**src/rtl/seq_priority_encoder.sv**
```systemverilog
`default_nettype none
// ============================================================================
// Module   : seq_priority_encoder
// Brief    : Sequential N:log2(N) priority encoder. It takes a multi-hot vector
//            and emits the index of each set bit, lowest first. Optional
//            ENC_BEAT_SEQ_EN adds the out_seq beat counter port.
// Revision : 1.0 - initial release
// ============================================================================
module seq_priority_encoder #(
   parameter  int N = 8,
   localparam int W = (N > 1) ? $clog2(N) : 1
) (
   input  logic         clk,
   input  logic         rst_n,
   input  logic         in_valid,
   output logic         in_ready,
   input  logic [N-1:0] in_vec,
   output logic         out_valid,
   input  logic         out_ready,
   output logic [W-1:0] out_idx,
   output logic         out_last,
   output logic         out_none
`ifdef ENC_BEAT_SEQ_EN
   ,
   output logic [W:0]   out_seq
`endif
);

   typedef enum logic [0:0] {
      S_IDLE = 1'b0,
      S_EMIT = 1'b1
   } state_t;

   localparam logic [N-1:0] c_one     = {{(N-1){1'b0}}, 1'b1};
   localparam logic [W:0]   c_seq_one = {{W{1'b0}}, 1'b1};

   state_t         r_state;
   logic [N-1:0]   r_rem;
   logic [W:0]     r_seq;

   logic           w_in_hs;
   logic           w_out_hs;
   logic [N-1:0]   w_src;
   logic [W-1:0]   w_src_idx;
   logic           w_src_single;

   function automatic logic [W-1:0] lowest_idx(input logic [N-1:0] v);
      lowest_idx = '0;
      for (int i = N - 1; i >= 0; i--) begin
         if (v[i]) lowest_idx = W'(i);
      end
   endfunction

   assign w_in_hs  = in_valid & in_ready;
   assign w_out_hs = out_valid & out_ready;

   // One encoder serves both the freshly accepted vector and the remainder
   // after the current lowest bit is cleared (v & (v-1)).
   assign w_src        = (r_state == S_IDLE) ? in_vec : (r_rem & (r_rem - c_one));
   assign w_src_idx    = lowest_idx(w_src);
   assign w_src_single = ((w_src & (w_src - c_one)) == '0);

   always_ff @(posedge clk or negedge rst_n) begin
      if (!rst_n) begin
         r_state   <= S_IDLE;
         r_rem     <= '0;
         r_seq     <= '0;
         in_ready  <= 1'b1;
         out_valid <= 1'b0;
         out_idx   <= '0;
         out_last  <= 1'b0;
         out_none  <= 1'b0;
      end else begin
         case (r_state)
            S_IDLE: begin
               if (w_in_hs) begin
                  r_rem     <= in_vec;
                  r_seq     <= '0;
                  out_idx   <= w_src_idx;
                  out_last  <= w_src_single;
                  out_none  <= ~|in_vec;
                  out_valid <= 1'b1;
                  in_ready  <= 1'b0;
                  r_state   <= S_EMIT;
               end
            end
            S_EMIT: begin
               if (w_out_hs) begin
                  if (out_last) begin
                     r_rem     <= '0;
                     out_valid <= 1'b0;
                     out_last  <= 1'b0;
                     out_none  <= 1'b0;
                     in_ready  <= 1'b1;
                     r_state   <= S_IDLE;
                  end else begin
                     r_rem    <= w_src;
                     r_seq    <= r_seq + c_seq_one;
                     out_idx  <= w_src_idx;
                     out_last <= w_src_single;
                  end
               end
            end
            default: begin
               r_state <= S_IDLE;
            end
         endcase
      end
   end

`ifdef ENC_BEAT_SEQ_EN
   assign out_seq = r_seq;
`else
   logic w_seq_unused;
   assign w_seq_unused = ^r_seq;
`endif

endmodule
`default_nettype wire

```
**config.mk**
```make
export PLATFORM = ihp-sg13g2
export DESIGN_NAME = seq_priority_encoder
export DESIGN_NICKNAME = d
export VERILOG_FILES = /design/src/rtl/seq_priority_encoder.sv
export SDC_FILE = /design/constraint.sdc
export NUM_CORES = 1
export LEC_CHECK = 0
export ABC_AREA = 0
export BUFFER_PORTS_ARGS = -buffer_cell sg13g2_buf_2
export CORE_AREA = 22 22 85 88
export DETAILED_ROUTE_END_ITERATION = 8
export DIE_AREA = 0 0 107 110
export HOLD_SLACK_MARGIN = 0.1
export PLACE_DENSITY = 0.75
export REMOVE_ABC_BUFFERS = 1
export SYNTH_ARGS = -nofsm -noshare
export SYNTH_HDL_FRONTEND = slang
export SYNTH_SLANG_ARGS = --single-unit
```
**constraint.sdc**
```tcl
create_clock -name clk -period 1.3 [get_ports clk]
set_input_delay 0.13 -clock clk [delete_from_list [all_inputs] [get_ports clk]]
set_output_delay 0.13 -clock clk [all_outputs]
set_load 0.02 [all_outputs]
```
; Yosys cells after proc, flatten, opt, wreduce, memory -nomap -nowiden
; Cells that the tools add are included.
[word_totals]
ff_bits = 16
out_inout_bits = 7
inputBits = 12
wordCells = 59
[op_classes]
bitwise = 5
n_eq_ne = 4
n_mux = 35
addsub = 2
n_reduce_logical = 6
[ops]
columns = operator, n
row1 = 2-to-1 mux 3 bit, 11
row2 = 2-to-1 mux 8 bit, 4
row3 = AND 8 bit, 2
row4 = one-hot mux 8 bit (2 select lines), 1
row5 = subtractor 8 x 1 -> 8 bit (second input constant), 2
row6 = 2-to-1 mux 1 bit, 13
row7 = one-hot mux 1 bit (2 select lines), 5
row8 = zero test 8 bit, 1
row9 = OR reduction 8 bit, 1
row10 = != test 2 bit (second input constant), 3
row11 = one-hot mux 3 bit (2 select lines), 1
row12 = AND reduction 3 bit, 2
row13 = AND 1 bit, 2
row14 = != test 2 x 1 -> 1 bit (second input constant), 1
row15 = AND reduction 2 bit, 1
row16 = zero test 1 bit, 1
row17 = NOT 1 bit, 1

; Logic depth before layout (Yosys ltp)
; Gate-level depths: netlist of run 1.
[depth]
word_depth = 14
ltp_mapped = 8
depth_no_buf = 6

; Worst setup path before layout of run 1
; Ideal clock, no wire load.
[synth_path]
path_type = flip-flop to flip-flop
from = reg r_rem[0]
to = reg out_idx[2]
n_path_buf = 1
t_required_ns = 1.181
path_stages_with_launch = 8
synth_period_minus_slack_ns = 1.034
t_arrival_ns = 0.915
setup_slack_ns = 0.266
setup_ns = 0.119
path_cell_list = dfrbpq_1 or4_1 buf_4 o21ai_1 a21oi_2 nor2_1 nor3_1 a21o_1
[synth_between]
elab_chain_len = 14
word_cells_on_any_way = 15
classes_between = add/sub (1) / mux (13) / bitwise (1)
[synth_lines]
columns = item, line
row1 = start: declaration, 38  ; logic [N-1:0] r_rem;
row2 = start signal: assignment, 77  ; r_rem <= in_vec;
row3 = start signal: assignment, 97  ; r_rem <= w_src;
row4 = subtractor 8 x 1 -> 8 bit, 59  ; assign w_src = (r_state == S_IDLE) ? in_vec : (r_rem & (r_rem - c_one));
row5 = AND 8 bit (*), 59
row6 = 2-to-1 mux 8 bit (*), 59
row7 = 2-to-1 mux 3 bit (7 in a row), 50  ; if (v[i]) lowest_idx = W'(i);
row8 = 2-to-1 mux 3 bit (*), 50
row9 = 2-to-1 mux 3 bit, 89  ; if (out_last) begin
row10 = 2-to-1 mux 3 bit, 88  ; if (w_out_hs) begin
row11 = one-hot mux 3 bit (2 select lines) (*), 74  ; case (r_state)
row12 = end signal: assignment, 79  ; out_idx <= w_src_idx;
row13 = end signal: assignment, 99  ; out_idx <= w_src_idx;
row14 = end: declaration, 20  ; output logic [W-1:0] out_idx,
; Mark *: on every way between the ends. The rest lies on a longest branch, timed or not. The select of a mux whose other input is x is not followed.
; A chain may end at the register's enable or synchronous reset.

; Worst setup path in the final report of run 1
[layout_path]
from = reg r_rem[0]
to = reg out_last
[layout_between]
elab_chain_len = 9
word_cells_on_any_way = 10
classes_between = add/sub (2) / mux (5) / bitwise (2) / reduce/logical (1)
[layout_lines]
columns = item, line
row1 = subtractor 8 x 1 -> 8 bit, 59
row2 = AND 8 bit (*), 59
row3 = 2-to-1 mux 8 bit (*), 59
row4 = subtractor 8 x 1 -> 8 bit, 61  ; assign w_src_single = ((w_src & (w_src - c_one)) == '0);
row5 = AND 8 bit (*), 61
row6 = zero test 8 bit (*), 61
row7 = 2-to-1 mux 1 bit, 89
row8 = 2-to-1 mux 1 bit, 88
row9 = one-hot mux 1 bit (2 select lines) (*), 74
row10 = end signal: assignment, 80  ; out_last <= w_src_single;
row11 = end signal: assignment, 100  ; out_last <= w_src_single;
row12 = end: declaration, 21  ; output logic out_last,
; Marks and branches as above.

==> results.py, run 1 <==
metrics = {
    "floorplanning": {
        "fp.dieH_um": 110,
        "core_area_um2": 4040,
        "initial_utilization_pct": 48.0,
        "ios": 19,
        "rows": 17,
        "taps": 0,
        "die_w_um": 107,
        "die_area_um2": 11800,
    },
    "clock_network": {
        "cts.sinks": 16,
        "root_buffer": "buf_2",
        "clk_pin_slew_ns": 0.06,
        "cts_resized": 0,
        "cts_made_buffers": 5,
        "cts_tree": "built",
        "cts_setup_buffers": 0,
        "cts_max_level": 2,
        "hold_buffers": 0,
        "clk_latency_ns": 0.18,
        "clk_path_buf_depth": 2,
    },
    "timing": {
        "rsz0062_at_grt": "false",
        "slew_headroom_pct": 90.3,
        "clock_skew_ns": 0.0105,
        "fmax_mhz": 848,
        "fin_setup_tns_ns": 0,
        "fin_crit_ns": 1.18,
        "drv_fanout": 0,
        "finalSetupViolCount": 0,
        "fin_hold_ws_ns": 0.171,
        "drv_slew": 0,
        "hold_viol": 0,
        "fin_crit_sh_pct": 90.7,
        "worst_slew_pin_slew_ns": 0.242,
    },
    "route": {
        "vias": 1077,
        "wl_metal2_um": 2290,
        "dr.pass1.iters": 4,
        "ant_nets": 0,
        "avgRoutedWirePerCell_um": 24.1,
        "wl_metal4_um": 122,
        "viasPerCell": 6.53,
        "routed_wirelength_um": 3980,
        "drt_iter0_drc": 137,
        "drc": 0,
        "wl_metal3_um": 1570,
    },
    "grt": {
        "antenna_found_initial": 0,
        "overflow": 0,
        "grt_pass1_vias": 1050,
        "grt_max_degree": 9,
        "grt_use_total_pct": 4.96,
        "grt_pass1_wl_um": 6270,
    },
    "placement": {
        "io_buffers": 18,
        "hpwl_um": 3190,
        "dpl_cell_area_um2": 2110,
        "dpl.cell_count": 160,
        "finalWeightedCongestion": 0.471,
    },
    "layout": {
        "n_fill_cell": 247,
        "syn_to_final_growth_pct": 11.2,
        "fin_area_um2": 2160,
        "nets": 179,
        "drive_gt1_share_pct": 18.8,
        "diodes": 0,
        "fin_util_pct": 53.4,
        "layout_commonest_cell": "buf_2",
        "layout.cells.non_filler": 165,
        "final_cell_mix": "25 x buf_2, 20 x o21ai_1, 16 x dfrbpq_1, 13 x nand2_1, 11 x inv_1",
    },
    "setup_path": {
        "crit_path_start_kind": "register",
        "crit_end": "out_last",
        "endpoint_kind": "register",
        "critical_path_class": "register to register",
        "crit-reg2reg-capture": "out_last",
        "r2r_slack_ns": 0.12,
        "critPathArrivalTime_ns": 1.23,
        "r2r_start": "r_rem[0]",
        "required_ns": 1.35,
        "rr_worst_depth": 6,
        "cp-startpoint": "r_rem[0]",
        "critical_path.max_fanout": 6,
    },
    "power_and_ir_drop": {
        "p_leak_uw": 0.126,
        "ir_drop_uv": 3620,
        "p_per_area_nw_per_um2": 401,
    },
    "yosys": {
        "ys_warn_count": 1,
        "netlist_instances": 139,
        "ys_seq_elements": 16,
        "syn_avg_cell_area_um2": 14.0,
        "synth_top_cell_area_share_pct": 40.4,
        "synth_cell_type_count": 28,
        "synth_area_um2": 1940,
        "yosysTopAreaCell": "dfrbpq_1",
        "synthTopCellsByArea": "dfrbpq_1 40%, o21ai_1 9.4%, a22oi_1 5.6%",
        "synth-seq-area-share_pct": 40.4,
    },
    "run_status": {
        "status": "completed",
    },
    "min_path": {
        "worstHoldPathCells": 3,
        "hp-class": "input pin to register",
    },
    "job": {
        "drv_cap": 0,
    },
}
==> synth_stat cells <==
master	instances
o21ai_1	20
dfrbpq_1	16
nand2_1	13
inv_1	11
a22oi_1	10
nand2b_1	7
nor2_1	7
a21o_1	6
a21oi_1	6
nor3_1	6
and2_1	5
nor2b_1	4
or2_1	4
a21oi_2	3
nand3_1	3
nand3b_1	3
a221oi_1	2
buf_1	2
buf_4	2
buf_2	1
inv_2	1
mux2_1	1
nand4_1	1
nor2_2	1
nor3_2	1
nor4_1	1
or4_1	1
xor2_1	1
==> cells by family after synthesis <==
family	Yosys count	synth area share (%)
buffers and inverters	17	6.18
and+or+nand+nor	57	26.3
DFF	16	40.4
xor gates and xnor gates	1	0.749
muxes	1	0.936
AOI/OAI and AO/OA	47	25.4
==> worst max-delay path, cell delays in order (launching register included) <==
cell and delay (ns):
dfrbpq_1 0.22, nor3_1 0.17, o21ai_1 0.18, nand3b_1 0.22, nor3_2 0.12, nor2_1 0.05, o21ai_1 0.07
==> how the worst min path moves through the flow <==
stage / to / startpoint
2_1_floorplan: in_ready / rst_n
3_3_place_gp: out_idx[1] / out_idx[1]
3_5_place_dp: out_idx[1] / out_idx[1]
4_1_cts: out_none / in_vec[3]
5_1_grt: r_rem[3] / in_vec[3]
6_report: r_rem[3] / in_vec[3]
==> metal layers <==
| layer | share of wire (%) | GRT usage [%] | vias up |
|---|---|---|---|
| Metal1 | - | - | 552 |
| Metal2 | 58 | 13.3 | 492 |
| Metal3 | 39 | 7.23 | 33 |
| Metal4 | 3.1 | 0 | 0 |
| Metal5 | 0 | 0 | - |
==> state kept, by name (all words and copies together), names as in the netlist <==
signal / count
out_idx: 3
r_state: 1
out_none: 1
r_rem: 8
out_last: 1
in_ready: 1
out_valid: 1
==> metrics by stage <==
step	total power, uW	setup slack (ns)
floorplan	667	0.192
global placement	693	0.200
detailed placement	694	0.151
CTS	868	0.131
global route	889	0.0221
finish	865	0.121
==> where the power goes <==
part	internal, uW	total [uW]	switching, uW
logic	11.5	31.1	19.6
clock network	76.0	180	104
registers	653	653	0
total	741	865	124
==> final cells by class <==
cell class	instances	area (um2)	area share, %
flip-flops and latches	16	784	36.3
clock buffers	5	45.4	2.10
multi-input cells	106	1040	48.0
inverters	12	67.1	3.11
repair buffers	26	225	10.4
No activity file was read; power rests on OpenSTA's default activity.
==> inputs of run 2 (changes only) <==
--- a/config.mk
+++ b/config.mk
@@ -11,7 +11,7 @@
 export DETAILED_ROUTE_END_ITERATION = 8
 export DIE_AREA = 0 0 107 110
 export HOLD_SLACK_MARGIN = 0.1
-export PLACE_DENSITY = 0.75
+export PLACE_DENSITY = 0.79
 export REMOVE_ABC_BUFFERS = 1
 export SYNTH_ARGS = -nofsm -noshare
 export SYNTH_HDL_FRONTEND = slang
==> run 2 against run 1 <==
Against the previous run:
- global-route usage grew 0.090 points
- non-clock buffer count grew 3
- combinational power grew 6%
- critical path depth grew 1
- worst setup slack is essentially flat
- count of clock-buffer cells in the layout is the same
- first-iteration DRC count shrank 29%
- clock skew shrank 0.0015 ns
- critical endpoint is now out_idx[1]
- largest power group unchanged
==> results.py, run 2 (synthesis gave the netlist of run 1 again) <==
metrics = {
    "run_status": {
        "status": "completed",
    },
    "setup_path": {
        "crit_path_start_kind": "register",
        "required_ns": 1.36,
        "r2r_slack_ns": 0.12,
        "critPathArrivalTime_ns": 1.24,
        "path_cells": "buf_1 > buf_1 > nor3_1 > a21o_1 > o21ai_1 > nand2_1 > o21ai_1",
        "slowest_stage": "dfrbpq_1",
        "critical_path_class": "register to register",
        "crit_buf_inv": 2,
        "critical_path.max_fanout": 7,
        "critPathTopFamily": "buffers and inverters",
        "critPathMaxStageDelay_ns": 0.26,
        "endpoint_kind": "register",
    },
    "power_and_ir_drop": {
        "seqPwrFrac_pct": 74.8,
        "p_per_area_nw_per_um2": 400,
        "combPwrFrac_pct": 3.8,
        "ir_drop_uv": 2790,
        "power.internal_uw": 742,
        "power_uw": 873,
        "power_switching_uw": 131,
        "clkPwrFrac_pct": 21.5,
        "p_sw_share_pct": 15.0,
        "p_leak_uw": 0.123,
    },
    "timing": {
        "rsz0062_at_grt": "false",
        "clock_skew_ns": 0.00901,
        "drv_slew": 0,
        "fin_crit_sh_pct": 90.7,
        "worst_slew_pin_slew_ns": 0.228,
        "fin_crit_ns": 1.18,
        "drv_fanout": 0,
        "fmax_mhz": 848,
        "slew_headroom_pct": 90.9,
        "hold_viol": 0,
        "fin_hold_ws_ns": 0.158,
        "finalSetupViolCount": 0,
        "fin_setup_tns_ns": 0,
    },
    "layout": {
        "syn_to_final_growth_pct": 12.6,
        "final_cell_mix": "23 x buf_2, 20 x o21ai_1, 16 x dfrbpq_1, 13 x nand2_1, 11 x inv_1",
        "drive_gt1_share_pct": 17.3,
        "fin_area_um2": 2180,
        "seq_area_um2": 784,
        "diodes": 0,
        "nets": 182,
        "largest_reg_flops": 8,
        "layout_commonest_cell": "buf_2",
        "n_fill_cell": 247,
        "layout.cells.non_filler": 168,
        "top_regs": "r_rem x8, out_idx x3",
        "top_register": "r_rem",
        "multi_input_area_um2": 1040,
    },
    "clock_network": {
        "cts_tree": "built",
        "hold_buffers": 0,
        "clk_path_buf_depth": 2,
        "clk_latency_ns": 0.19,
        "cts_made_buffers": 5,
        "cts.sinks": 16,
        "cts_max_level": 2,
        "clk_pin_slew_ns": 0.06,
        "cts_setup_buffers": 0,
        "root_buffer": "buf_2",
        "cts_resized": 0,
    },
    "floorplanning": {
        "core_area_um2": 4040,
        "die_area_um2": 11800,
        "rows": 17,
        "fp.dieH_um": 110,
        "ios": 19,
        "initial_utilization_pct": 48.0,
        "die_w_um": 107,
        "taps": 0,
    },
    "route": {
        "avgRoutedWirePerCell_um": 23.4,
        "dr.pass1.iters": 4,
        "ant_nets": 0,
        "drc": 0,
        "vias": 1117,
        "routed_wirelength_um": 3930,
        "viasPerCell": 6.65,
        "drt_iter0_drc": 97,
    },
    "placement": {
        "dpl_cell_area_um2": 2120,
        "io_buffers": 18,
        "finalWeightedCongestion": 0.466,
        "dpl.cell_count": 162,
        "hpwl_um": 3180,
    },
    "grt": {
        "antenna_found_initial": 0,
        "grt_pass1_wl_um": 6420,
        "grt_pass1_vias": 1079,
        "overflow": 0,
        "grt_max_degree": 9,
        "grt_use_total_pct": 5.05,
    },
    "job": {
        "drv_cap": 0,
    },
    "min_path": {
        "hp-class": "input pin to register",
    },
}
run 2: cell count changes in the layout (fill, tap and decap cells not counted):
cell,before,now
buf_1,6,10
dlygate4sd3_1,0,1
buf_2,25,23
run 2: power by group through the flow:
stage	logic [uW]	clock network [uW]	registers, uW
6_report	32.9	188	653
2_1_floorplan	3.79	0	663
5_1_grt	36.3	214	651
4_1_cts	31.4	193	653
3_3_place_gp	30.1	0	663
3_5_place_dp	31.3	0	663
run 2: worst reg2reg max path, stage by stage, from the launching register on:
cell	delay [ns]
dfrbpq_1	0.26
buf_1	0.16
buf_1	0.17
nor3_1	0.10
a21o_1	0.12
o21ai_1	0.09
nand2_1	0.07
o21ai_1	0.07
run 2: cell type report:
type,instances,share of cell area [%]
repair buffers,29,11.5
clock buffers,5,2.08
flip-flops and latches,16,35.9
multi-input cells,106,47.4
inverters,12,3.07
run 2: worst paths after layout:
check                              to  depth (start not counted)       start
setup reg to reg           out_idx[1]                          7     r_state
hold / removal               r_rem[3]                          3   in_vec[3]
max in group asynchronous    r_rem[0]                          3       rst_n
min in group asynchronous    r_rem[5]                          2       rst_n
setup / recovery           out_idx[1]                          7     r_state
hold reg to reg            out_idx[1]                          2  out_idx[1]
run 2: per-layer routing:
metal | vias up | wire length (um) | global-route usage, %
Metal1 | 558 | - | -
Metal2 | 508 | 2080 | 13.3
Metal3 | 49 | 1610 | 7.52
Metal4 | 2 | 243 | 0
Metal5 | - | 2 | 0
run 2: stage by stage:
stage | worst slack [ns] | utilization (%)
final | 0.121 | 54.1
after CTS | 0.140 | 53.7
after global routing | 0.0552 | 54.1
after global placement | 0.175 | 52.5
after detailed placement | 0.159 | 52.5
after floorplan | 0.192 | -
